===== src/rtl/spi_loader_pkg.sv =====
// Shared types and constants for the SPI word loader: FSM states, SPI mode codes, per-field SCK counts.
// Latency: n/a (definitions only).
// Backpressure: n/a (definitions only).
package spi_loader_pkg;

  typedef enum logic [2:0] {
    IDLE,
    SETUP,
    CMD,
    ADDR,
    DATA,
    STALL,
    HOLD
  } state_e;

  localparam logic [1:0] SPI_STD     = 2'b00;
  localparam logic [1:0] SPI_QUAD_TX = 2'b01;

  // SCK periods needed to shift one field, single-bit vs nibble lanes
  localparam int unsigned CMD_SCK_STD   = 8;
  localparam int unsigned ADDR_SCK_STD  = 32;
  localparam int unsigned WORD_SCK_STD  = 32;
  localparam int unsigned CMD_SCK_QUAD  = 2;
  localparam int unsigned ADDR_SCK_QUAD = 8;
  localparam int unsigned WORD_SCK_QUAD = 8;

  // Width of the per-field SCK counter (holds up to 32)
  localparam int unsigned BITS_W = 6;

  function automatic logic [BITS_W-1:0] field_sck(input logic quad,
                                                  input int unsigned n_std,
                                                  input int unsigned n_quad);
    return quad ? BITS_W'(n_quad) : BITS_W'(n_std);
  endfunction

  // Zero-length bursts send one word; over-long bursts are cut to max_len
  function automatic logic [8:0] clamp_len(input logic [8:0] len, input int unsigned max_len);
    if (len == 9'd0) return 9'd1;
    if (32'(len) > max_len) return 9'(max_len);
    return len;
  endfunction

endpackage


===== src/rtl/spi_loader_clkgen.sv =====
// SCK generator: half-period tick every CLK_DIV s_clk cycles, SCK level plus rise/fall strobes.
// Latency: first rise strobe CLK_DIV cycles after en_i goes high; SCK idles low.
// Backpressure: none; dropping en_i parks SCK low and restarts the divider from zero.
module spi_loader_clkgen #(
  parameter int unsigned CLK_DIV = 2
) (
  input  logic s_clk,
  input  logic s_rst_n,
  input  logic en_i,
  output logic sck_o,
  output logic rise_o,
  output logic fall_o
);

  localparam logic [7:0] DIV_LAST = 8'(CLK_DIV - 1);

  logic [7:0] cnt_q, cnt_d;
  logic       sck_q, sck_d;
  logic       tick;

  assign tick = en_i && (cnt_q == DIV_LAST);

  // Divider counter and SCK level; disabled means parked low with a fresh count
  always_comb begin
    cnt_d = cnt_q;
    sck_d = sck_q;
    if (!en_i) begin
      cnt_d = '0;
      sck_d = 1'b0;
    end else if (tick) begin
      cnt_d = '0;
      sck_d = ~sck_q;
    end else begin
      cnt_d = cnt_q + 8'd1;
    end
  end

  // Divider state registers
  always_ff @(posedge s_clk or negedge s_rst_n) begin
    if (!s_rst_n) begin
      cnt_q <= '0;
      sck_q <= 1'b0;
    end else begin
      cnt_q <= cnt_d;
      sck_q <= sck_d;
    end
  end

  assign sck_o  = sck_q;
  assign rise_o = tick && !sck_q;
  assign fall_o = tick && sck_q;

endmodule


===== src/rtl/spi_word_loader.sv =====
// SPI master burst writer: WR_CMD, 32-bit address, then N 32-bit words, mode 0, MSB first (quad lanes with SPI_LOADER_QUAD_EN).
// Latency: CSN falls the cycle after req accept; done_o pulses 2*CLK_DIV cycles after the last SCK fall.
// Backpressure: req_ready only in IDLE; a missing word at a boundary parks SCK low with CSN held low until data_valid.
module spi_word_loader
  import spi_loader_pkg::*;
#(
  parameter int unsigned CLK_DIV = 2,
  parameter logic [7:0]  WR_CMD  = 8'h02,
  parameter int unsigned MAX_LEN = 256
) (
  input  logic        s_clk,
  input  logic        s_rst_n,
  input  logic        req_valid,
  output logic        req_ready,
  input  logic [31:0] req_addr,
  input  logic [8:0]  req_len,
  input  logic        data_valid,
  output logic        data_ready,
  input  logic [31:0] data_word,
  input  logic        quad_i,
  output logic        spi_sck_o,
  output logic        spi_csn_o,
  output logic [1:0]  spi_mode_o,
  output logic [3:0]  spi_sdo_o,
  output logic        busy_o,
  output logic        done_o
);

  localparam logic [8:0] HOLD_LAST = 9'(2 * CLK_DIV - 1);

  state_e              state_q, state_d;
  logic [31:0]         addr_q, addr_d;
  logic [8:0]          wcnt_q, wcnt_d;
  logic [BITS_W-1:0]   bits_q, bits_d;
  logic [31:0]         sh_q, sh_d;
  logic [8:0]          hold_q, hold_d;
  logic                rdy_q, rdy_d;
  logic                done_q, done_d;

  logic                sck, sck_rise, sck_fall;
  logic                clk_en, frame;
  logic                boundary;
  logic                quad_acc, quad_cur;
  logic [31:0]         sh_shift;
  logic [3:0]          sdo_raw;

`ifdef SPI_LOADER_QUAD_EN
  logic quad_q, quad_d;
  assign quad_acc = quad_i;
  assign quad_cur = quad_q;
  assign sh_shift = quad_q ? {sh_q[27:0], 4'h0} : {sh_q[30:0], 1'b0};
  assign sdo_raw  = quad_q ? sh_q[31:28] : {3'b000, sh_q[31]};
`else
  logic unused_quad;
  assign unused_quad = quad_i;
  assign quad_acc = 1'b0;
  assign quad_cur = 1'b0;
  assign sh_shift = {sh_q[30:0], 1'b0};
  assign sdo_raw  = {3'b000, sh_q[31]};
`endif

  assign frame  = state_q inside {SETUP, CMD, ADDR, DATA, STALL};
  assign clk_en = state_q inside {SETUP, CMD, ADDR, DATA};

  spi_loader_clkgen #(
    .CLK_DIV (CLK_DIV)
  ) u_clkgen (
    .s_clk   (s_clk),
    .s_rst_n (s_rst_n),
    .en_i    (clk_en),
    .sck_o   (sck),
    .rise_o  (sck_rise),
    .fall_o  (sck_fall)
  );

  // Frame sequencing: field shifting on SCK falls, word loads at boundaries, CSN hold, done pulse
  always_comb begin
    state_d    = state_q;
    addr_d     = addr_q;
    wcnt_d     = wcnt_q;
    bits_d     = bits_q;
    sh_d       = sh_q;
    hold_d     = hold_q;
    done_d     = 1'b0;
    data_ready = 1'b0;
    boundary   = 1'b0;
`ifdef SPI_LOADER_QUAD_EN
    quad_d     = quad_q;
`endif

    case (state_q)
      IDLE: begin
        if (req_valid && rdy_q) begin
          addr_d  = req_addr;
          wcnt_d  = clamp_len(req_len, MAX_LEN);
`ifdef SPI_LOADER_QUAD_EN
          quad_d  = quad_i;
`endif
          sh_d    = {WR_CMD, 24'h0};
          bits_d  = field_sck(quad_acc, CMD_SCK_STD, CMD_SCK_QUAD);
          state_d = SETUP;
        end
      end
      // First command bit is already on sdo; wait out one low half-period
      SETUP: begin
        if (sck_rise) state_d = CMD;
      end
      CMD: begin
        if (sck_fall) begin
          if (bits_q != BITS_W'(1)) begin
            sh_d   = sh_shift;
            bits_d = bits_q - BITS_W'(1);
          end else begin
            sh_d    = addr_q;
            bits_d  = field_sck(quad_cur, ADDR_SCK_STD, ADDR_SCK_QUAD);
            state_d = ADDR;
          end
        end
      end
      ADDR: begin
        if (sck_fall) begin
          if (bits_q != BITS_W'(1)) begin
            sh_d   = sh_shift;
            bits_d = bits_q - BITS_W'(1);
          end else begin
            boundary = 1'b1;
          end
        end
      end
      DATA: begin
        if (sck_fall) begin
          if (bits_q != BITS_W'(1)) begin
            sh_d   = sh_shift;
            bits_d = bits_q - BITS_W'(1);
          end else if (wcnt_q == 9'd0) begin
            hold_d  = '0;
            state_d = HOLD;
          end else begin
            boundary = 1'b1;
          end
        end
      end
      STALL: begin
        boundary = 1'b1;
      end
      HOLD: begin
        if (hold_q == HOLD_LAST) begin
          done_d  = 1'b1;
          state_d = IDLE;
        end else begin
          hold_d = hold_q + 9'd1;
        end
      end
      default: state_d = IDLE;
    endcase

    // Word boundary: take the next word if offered, otherwise park with SCK low
    if (boundary) begin
      if (data_valid) begin
        sh_d       = data_word;
        bits_d     = field_sck(quad_cur, WORD_SCK_STD, WORD_SCK_QUAD);
        wcnt_d     = wcnt_q - 9'd1;
        data_ready = 1'b1;
        state_d    = DATA;
      end else begin
        state_d = STALL;
      end
    end

    rdy_d = (state_d == IDLE);
  end

  // Loader state registers; reset aborts any frame in flight
  always_ff @(posedge s_clk or negedge s_rst_n) begin
    if (!s_rst_n) begin
      state_q <= IDLE;
      addr_q  <= '0;
      wcnt_q  <= '0;
      bits_q  <= '0;
      sh_q    <= '0;
      hold_q  <= '0;
      rdy_q   <= 1'b0;
      done_q  <= 1'b0;
    end else begin
      state_q <= state_d;
      addr_q  <= addr_d;
      wcnt_q  <= wcnt_d;
      bits_q  <= bits_d;
      sh_q    <= sh_d;
      hold_q  <= hold_d;
      rdy_q   <= rdy_d;
      done_q  <= done_d;
    end
  end

`ifdef SPI_LOADER_QUAD_EN
  // Lane mode captured at request accept
  always_ff @(posedge s_clk or negedge s_rst_n) begin
    if (!s_rst_n) quad_q <= 1'b0;
    else          quad_q <= quad_d;
  end
`endif

  assign req_ready  = rdy_q;
  assign busy_o     = (state_q != IDLE);
  assign done_o     = done_q;
  assign spi_sck_o  = sck;
  assign spi_csn_o  = ~frame;
  assign spi_sdo_o  = frame ? sdo_raw : 4'h0;
  assign spi_mode_o = (frame && quad_cur) ? SPI_QUAD_TX : SPI_STD;

endmodule


===== config.mk =====
export PLATFORM = asap7
export DESIGN_NAME = spi_word_loader
export DESIGN_NICKNAME = d
export VERILOG_FILES = /design/src/rtl/spi_loader_pkg.sv /design/src/rtl/spi_loader_clkgen.sv /design/src/rtl/spi_word_loader.sv
export SDC_FILE = /design/constraint.sdc
export NUM_CORES = 1
export LEC_CHECK = 0
export BUFFER_PORTS_ARGS = -buffer_cell BUFx4_ASAP7_75t_R
export CAP_MARGIN = 20
export CORE_MARGIN = 2
export CORE_UTILIZATION = 50
export CORNER = BC
export CTS_CLUSTER_SIZE = 16
export DETAILED_ROUTE_END_ITERATION = 7
export PLACE_DENSITY = 0.78
export SLEW_MARGIN = 10
export SYNTH_ARGS = -nofsm -noshare
export SYNTH_HDL_FRONTEND = slang
export SYNTH_SLANG_ARGS = --single-unit

===== constraint.sdc =====
# times in ps, capacitances in fF
create_clock -name s_clk -period 705 [get_ports s_clk]
set_input_delay 141 -clock s_clk [delete_from_list [all_inputs] [get_ports s_clk]]
set_output_delay 141 -clock s_clk [all_outputs]
set_load 1 [all_outputs]

# == After elaboration in Yosys (flattened, before gate mapping) ==
# Cells that the tools add are included.
# classes
order_cmp,1
add_sub_neg,4
n_bitwise,2
reduce_logical,17
eq_ne,14
n_mux,62
# op_table
op,count
32-bit two-way mux,7
9-bit two-way mux,12
32-bit case mux with 3 select lines,1
6-bit two-way mux,7
3-bit two-way mux,9
1-bit two-way mux,20
9-bit zero test,2
3-bit case mux with 6 select lines,1
6-bit case mux with 3 select lines,1
9-bit case mux with 2 select lines,1
8-bit two-way mux,2
9-bit by 1-bit adder with 9-bit output (second input constant),1
3-bit equality test (second input constant),3
9-bit by 2-bit equality test with 1-bit output (second input constant),1
9-bit > comparator (second input constant),1
9-bit by 1-bit subtractor with 9-bit output (second input constant),1
8-bit by 1-bit adder with 8-bit output (second input constant),1
8-bit by 1-bit equality test with 1-bit output (second input constant),1
2-bit != test (second input constant),4
3-bit by 2-bit equality test with 1-bit output (second input constant),2
3-bit zero test,2
6-bit by 1-bit != test with 1-bit output (second input constant),1
6-bit by 1-bit subtractor with 6-bit output (second input constant),1
5-bit AND reduction,1
other kinds (12),17
# word_totals
ff_bits,102
in_bits,78
elab_cells,110

# == Depth between registers and ports, before layout ==
# depth
depth_word,13
mapped_depth,9
mapped_depth_nobuf,7

# == By module ==
# Synthesis repeated with hierarchy kept, for this count alone.
# hier_totals
cells_unflattened,520
area_unflattened_um2,80.438
# modules_own_cells
module,n_inst,cells_per_inst,area_per_inst_um2
spi_word_loader,1,472,73.060
spi_loader_clkgen,1,48,7.377

# == Worst setup path before layout ==
# OpenSTA, ideal clock, no wires.
# synth_timing
path_kind,in2out
start,input port data_valid
end,output port data_ready
slack_ps,340.1
path_stages,5
arrival_time_ps,223.9
cell_sequence,AND2x2 > AOI21x1 > INVx4 > BUFx6f > BUFx12f
# synth_via
elab_chain_len,2
# synth_lines
element,line_no,source
from (decl),spi_word_loader.sv:17,"input logic data_valid,"
1-bit two-way mux,spi_word_loader.sv:159,if (data_valid) begin
1-bit two-way mux,spi_word_loader.sv:158,if (boundary) begin
to (decl),spi_word_loader.sv:18,"output logic data_ready,"
# No other way between the ends.

# == Worst setup path after layout ==
# layout_timing
start,register u_clkgen.cnt_q[5]
end,output port data_ready
# layout_via
elab_chain_len,6
# layout_lines
element,line_no,source
from (decl),spi_loader_clkgen.sv:17,"logic [7:0] cnt_q, cnt_d;"
from (signal assigned),spi_loader_clkgen.sv:44,cnt_q <= cnt_d;
8-bit by 1-bit equality test with 1-bit output *,spi_loader_clkgen.sv:21,assign tick = en_i && (cnt_q == DIV_LAST);
1-bit logical AND *,spi_loader_clkgen.sv:21,
1-bit logical AND *,spi_loader_clkgen.sv:51,assign fall_o = tick && sck_q;
"1-bit two-way mux, on equally long branches","spi_word_loader.sv:131, spi_word_loader.sv:121",
1-bit case mux with 3 select lines *,spi_word_loader.sv:91,case (state_q)
1-bit two-way mux *,spi_word_loader.sv:158,
# Mark *: on every way between the ends. The rest lies on a longest branch, timed or not.

==> results by group <==
Timing
  – Final Skew: 3.66 ps
  – Worst relative slew slack: 0.177
  – Slew at the pin closest to its max-slew limit: 263 ps
  – Worst Setup Slack, final: 278 ps
  – Setup TNS Final: 0 ps
  – Final Hold Vio Count: 0
  – Max Transition Viols Final: 0
  – Tcrit/Tclk final: 0.606
  – RSZ-0062 raised after global routing: false
  – Fmax: 2340 MHz
  – Period minus WS final: 427 ps
  – Worst hold slack: 47.8 ps
  – # setup viols final: 0

Logic synthesis
  – Netlist cell types: 32
  – Syn Inst Count: 598
  – Asr flop ratio synth: 1.00
  – Syn Area/Cell: 0.138 um^2
  – Yosys reg bits: 102
  – Register area share after synthesis: 0.470
  – Mapped Area: 82.3 um^2
  – Synth warnings: 1
  – Predominant post-synthesis flop cell: DFFASRHQNx1

Route
  – Number of DRC markers in iteration 0: 160
  – Via/cell ratio: 7.14
  – Routed via count: 6122
  – DRT antenna net count: 0
  – M2 wire length: 640 um
  – M4 routed WL: 174 um
  – Wire length per cell: 2.08 um
  – Total wire length: 1780 um
  – DR pass1 iterations: 4
  – Routed length on M3: 875 um
  – DRC viols: 0

Critical path
  – WP data required: 564 ps
  – R2R cell count: 6
  – Critical path buffer and inverter count: 2
  – Max stage delay on crit path: 53 ps
  – Crit path max-delay family: simple AND/OR/NAND/NOR gates
  – Critical Path, Cell by Cell: AND4x1 > AND5x2 > OA211x2 > AOI21x1 > INVx4 > BUFx4
  – Slowest CP cell: DFFASRHQNx1
  – Critical Path Start Type: flip-flop
  – Reg2reg setup slack: 405 ps
  – CP max FO: 46
  – Worst r2r dst: sh_q[17]
  – Crit Path Class: reg2out
  – Arr. time, crit path: 286 ps
  – Reg2reg start: state_q[1]
  – CP endpoint kind: primary output

Power
  – Power per cell area: 7300 mW/mm^2
  – Leakage: 0.0517 uW
  – Maximum vdd drop: 0.00179 V

Clock tree
  – Clock Sinks: 102
  – CTS tree: built
  – TritonCTS Buffers: 9
  – Clk pin slew, worst setup/hold paths: 22 ps
  – Post CTS Setup Buffer Count: 0
  – CTS Root Buffer Type: BUFx4
  – Worst-Skew Late Latency: 49 ps
  – Post-CTS Resized: 0
  – # H-tree levels: 3
  – Clock Path Buffers: 2
  – Hold Buf Count CTS: 0

Die
  – Initial Util: 0.520
  – CORE AREA: 158 um^2
  – Top Ports: 90
  – Full die area: 283 um^2
  – Die Y: 16.8 um
  – Horiz. Die Dim: 16.8 um
  – Placement Rows: 46

Worst hold path
  – Worst hold path depth: 2
  – Hold Startpoint: addr_q[17]
  – Hold Path Class: reg2reg
  – Hold Path End: addr_q[17]

GRT
  – First-pass GRT wire length: 2820 um
  – Largest net degree at the start of global routing: 103
  – Total grt overflow: 0
  – Total track usage: 0.0753
  – Vias in the first global route: 5810

Finish
  – Design area: 96.8 um^2
  – Final #Nets: 838
  – Fill cells: 837
  – Layout area overhead: 17.6%
  – Antenna cell count: 0
  – Flip-flop and latch area: 38.7 um^2
  – Fraction of layout cells with a size suffix above 1: 0.332
  – Area of the multi-input gates: 36.4 um^2
  – Util after Layout: 0.612

Placed design
  – Gp weighted congestion: 0.549
  – Setup WS pre-CTS: 309 ps
  – Port bufs: 83
  – DP HPWL: 1220 um
  – Cell Area, Placed: 95.1 um^2

Status
  – Outcome: finished, final reports clean

Run
  – Max Cap Viol: 0
-- how the worst max path moves through the flow --
stage,cells after the start,from,end
after floorplan,5,data_valid,data_ready
after global placement,5,data_valid,data_ready
after detailed placement,5,data_valid,data_ready
after CTS,6,u_clkgen.cnt_q[5],data_ready
after global routing,6,state_q[1],data_ready
final,6,u_clkgen.cnt_q[5],data_ready
-- layout make-up --
class | count | area share
flip-flops and latches | 102 | 0.399
repair buffers | 84 | 0.0884
multi-input cells | 364 | 0.376
well taps | 92 | 0.0277
clock inverters | 2 | 0.00181
tie cells | 107 | 0.0483
clock buffers | 14 | 0.0160
inverters | 92 | 0.0420
-- worst min-delay path, cell delays in order, from the launching register on --
cell and delay, ps:
DFFASRHQNx1 40, INVx1 7, AO21x1 15
-- layer usage --
metal / track usage / vias to the layer above / part of all wire
M7: 0 / - / 0
M6: 0 / 0 / 0
M5: 0.0291 / 2 / 0.051
M4: 0.0158 / 77 / 0.098
M3: 0.155 / 440 / 0.49
M2: 0.167 / 3359 / 0.36
M1: - / 2244 / -
-- Yosys cell counts (3+ instances only) --
| library cell | n | share of area |
|---|---|---|
| NOR2x1 | 13 | 0.014 |
| OR3x1 | 16 | 0.017 |
| OR2x2 | 37 | 0.039 |
| AND3x1 | 18 | 0.019 |
| XNOR2x2 | 4 | 0.0078 |
| DFFASRHQNx1 | 102 | 0.47 |
| INVx1 | 91 | 0.048 |
| AND5x1 | 3 | 0.0043 |
| NAND3x1 | 3 | 0.0058 |
| OR4x1 | 8 | 0.0099 |
| AO32x1 | 36 | 0.051 |
| AND4x1 | 10 | 0.012 |
| OA211x2 | 7 | 0.0099 |
| OA21x2 | 47 | 0.058 |
| BUFx3 | 3 | 0.0032 |
| AND2x2 | 49 | 0.052 |
| BUFx2 | 33 | 0.029 |
| NAND2x1 | 15 | 0.016 |
| AO21x1 | 66 | 0.070 |
| XOR2x2 | 7 | 0.014 |
| AOI21x1 | 7 | 0.0099 |
| AO221x1 | 7 | 0.012 |
| OAI21x1 | 7 | 0.0099 |
-- logic make-up after synthesis --
group | count (synthesis) | synth area share
flip-flops | 102 | 0.470
AO/OA/AOI/OAI | 180 | 0.228
other | 2 | 0.00106
XOR/XNOR | 11 | 0.0214
AND/OR/NAND/NOR | 173 | 0.193
buffers and inverters | 130 | 0.0868
-- power by group --
part	leakage [uW]	internal (uW)	switching, uW
clock network	0.00133	53.7	71.3
logic	0.0395	136	150
registers	0.0109	253	42.4
-- cell usage in the layout (no fill, tap or decap), types with 15 or more instances in the layout --
cell	n
AND2x2	49
DFFASRHQNx1	102
AO32x1	36
AO21x1	66
NAND2x1	15
OR3x1	16
OA21x2	47
TIEHIx1	102
OR2x2	37
AND3x1	18
INVx1	91
BUFx4	92
-- sequential cells by signal, summed over array words and instances (netlist names) --
signal	cells
addr_q	32
bits_q	6
done_o	1
hold_q	9
req_ready	1
sh_q	32
state_q	3
u_clkgen.cnt_q	8
u_clkgen.sck_o	1
wcnt_q	9
-- stage by stage --
stage,cells,total power (uW)
3_3_place_gp,841,578
5_1_grt,857,731
4_1_cts,857,706
6_report,857,707
2_1_floorplan,703,537
3_5_place_dp,841,584
(Power assumes the default switching activity.)
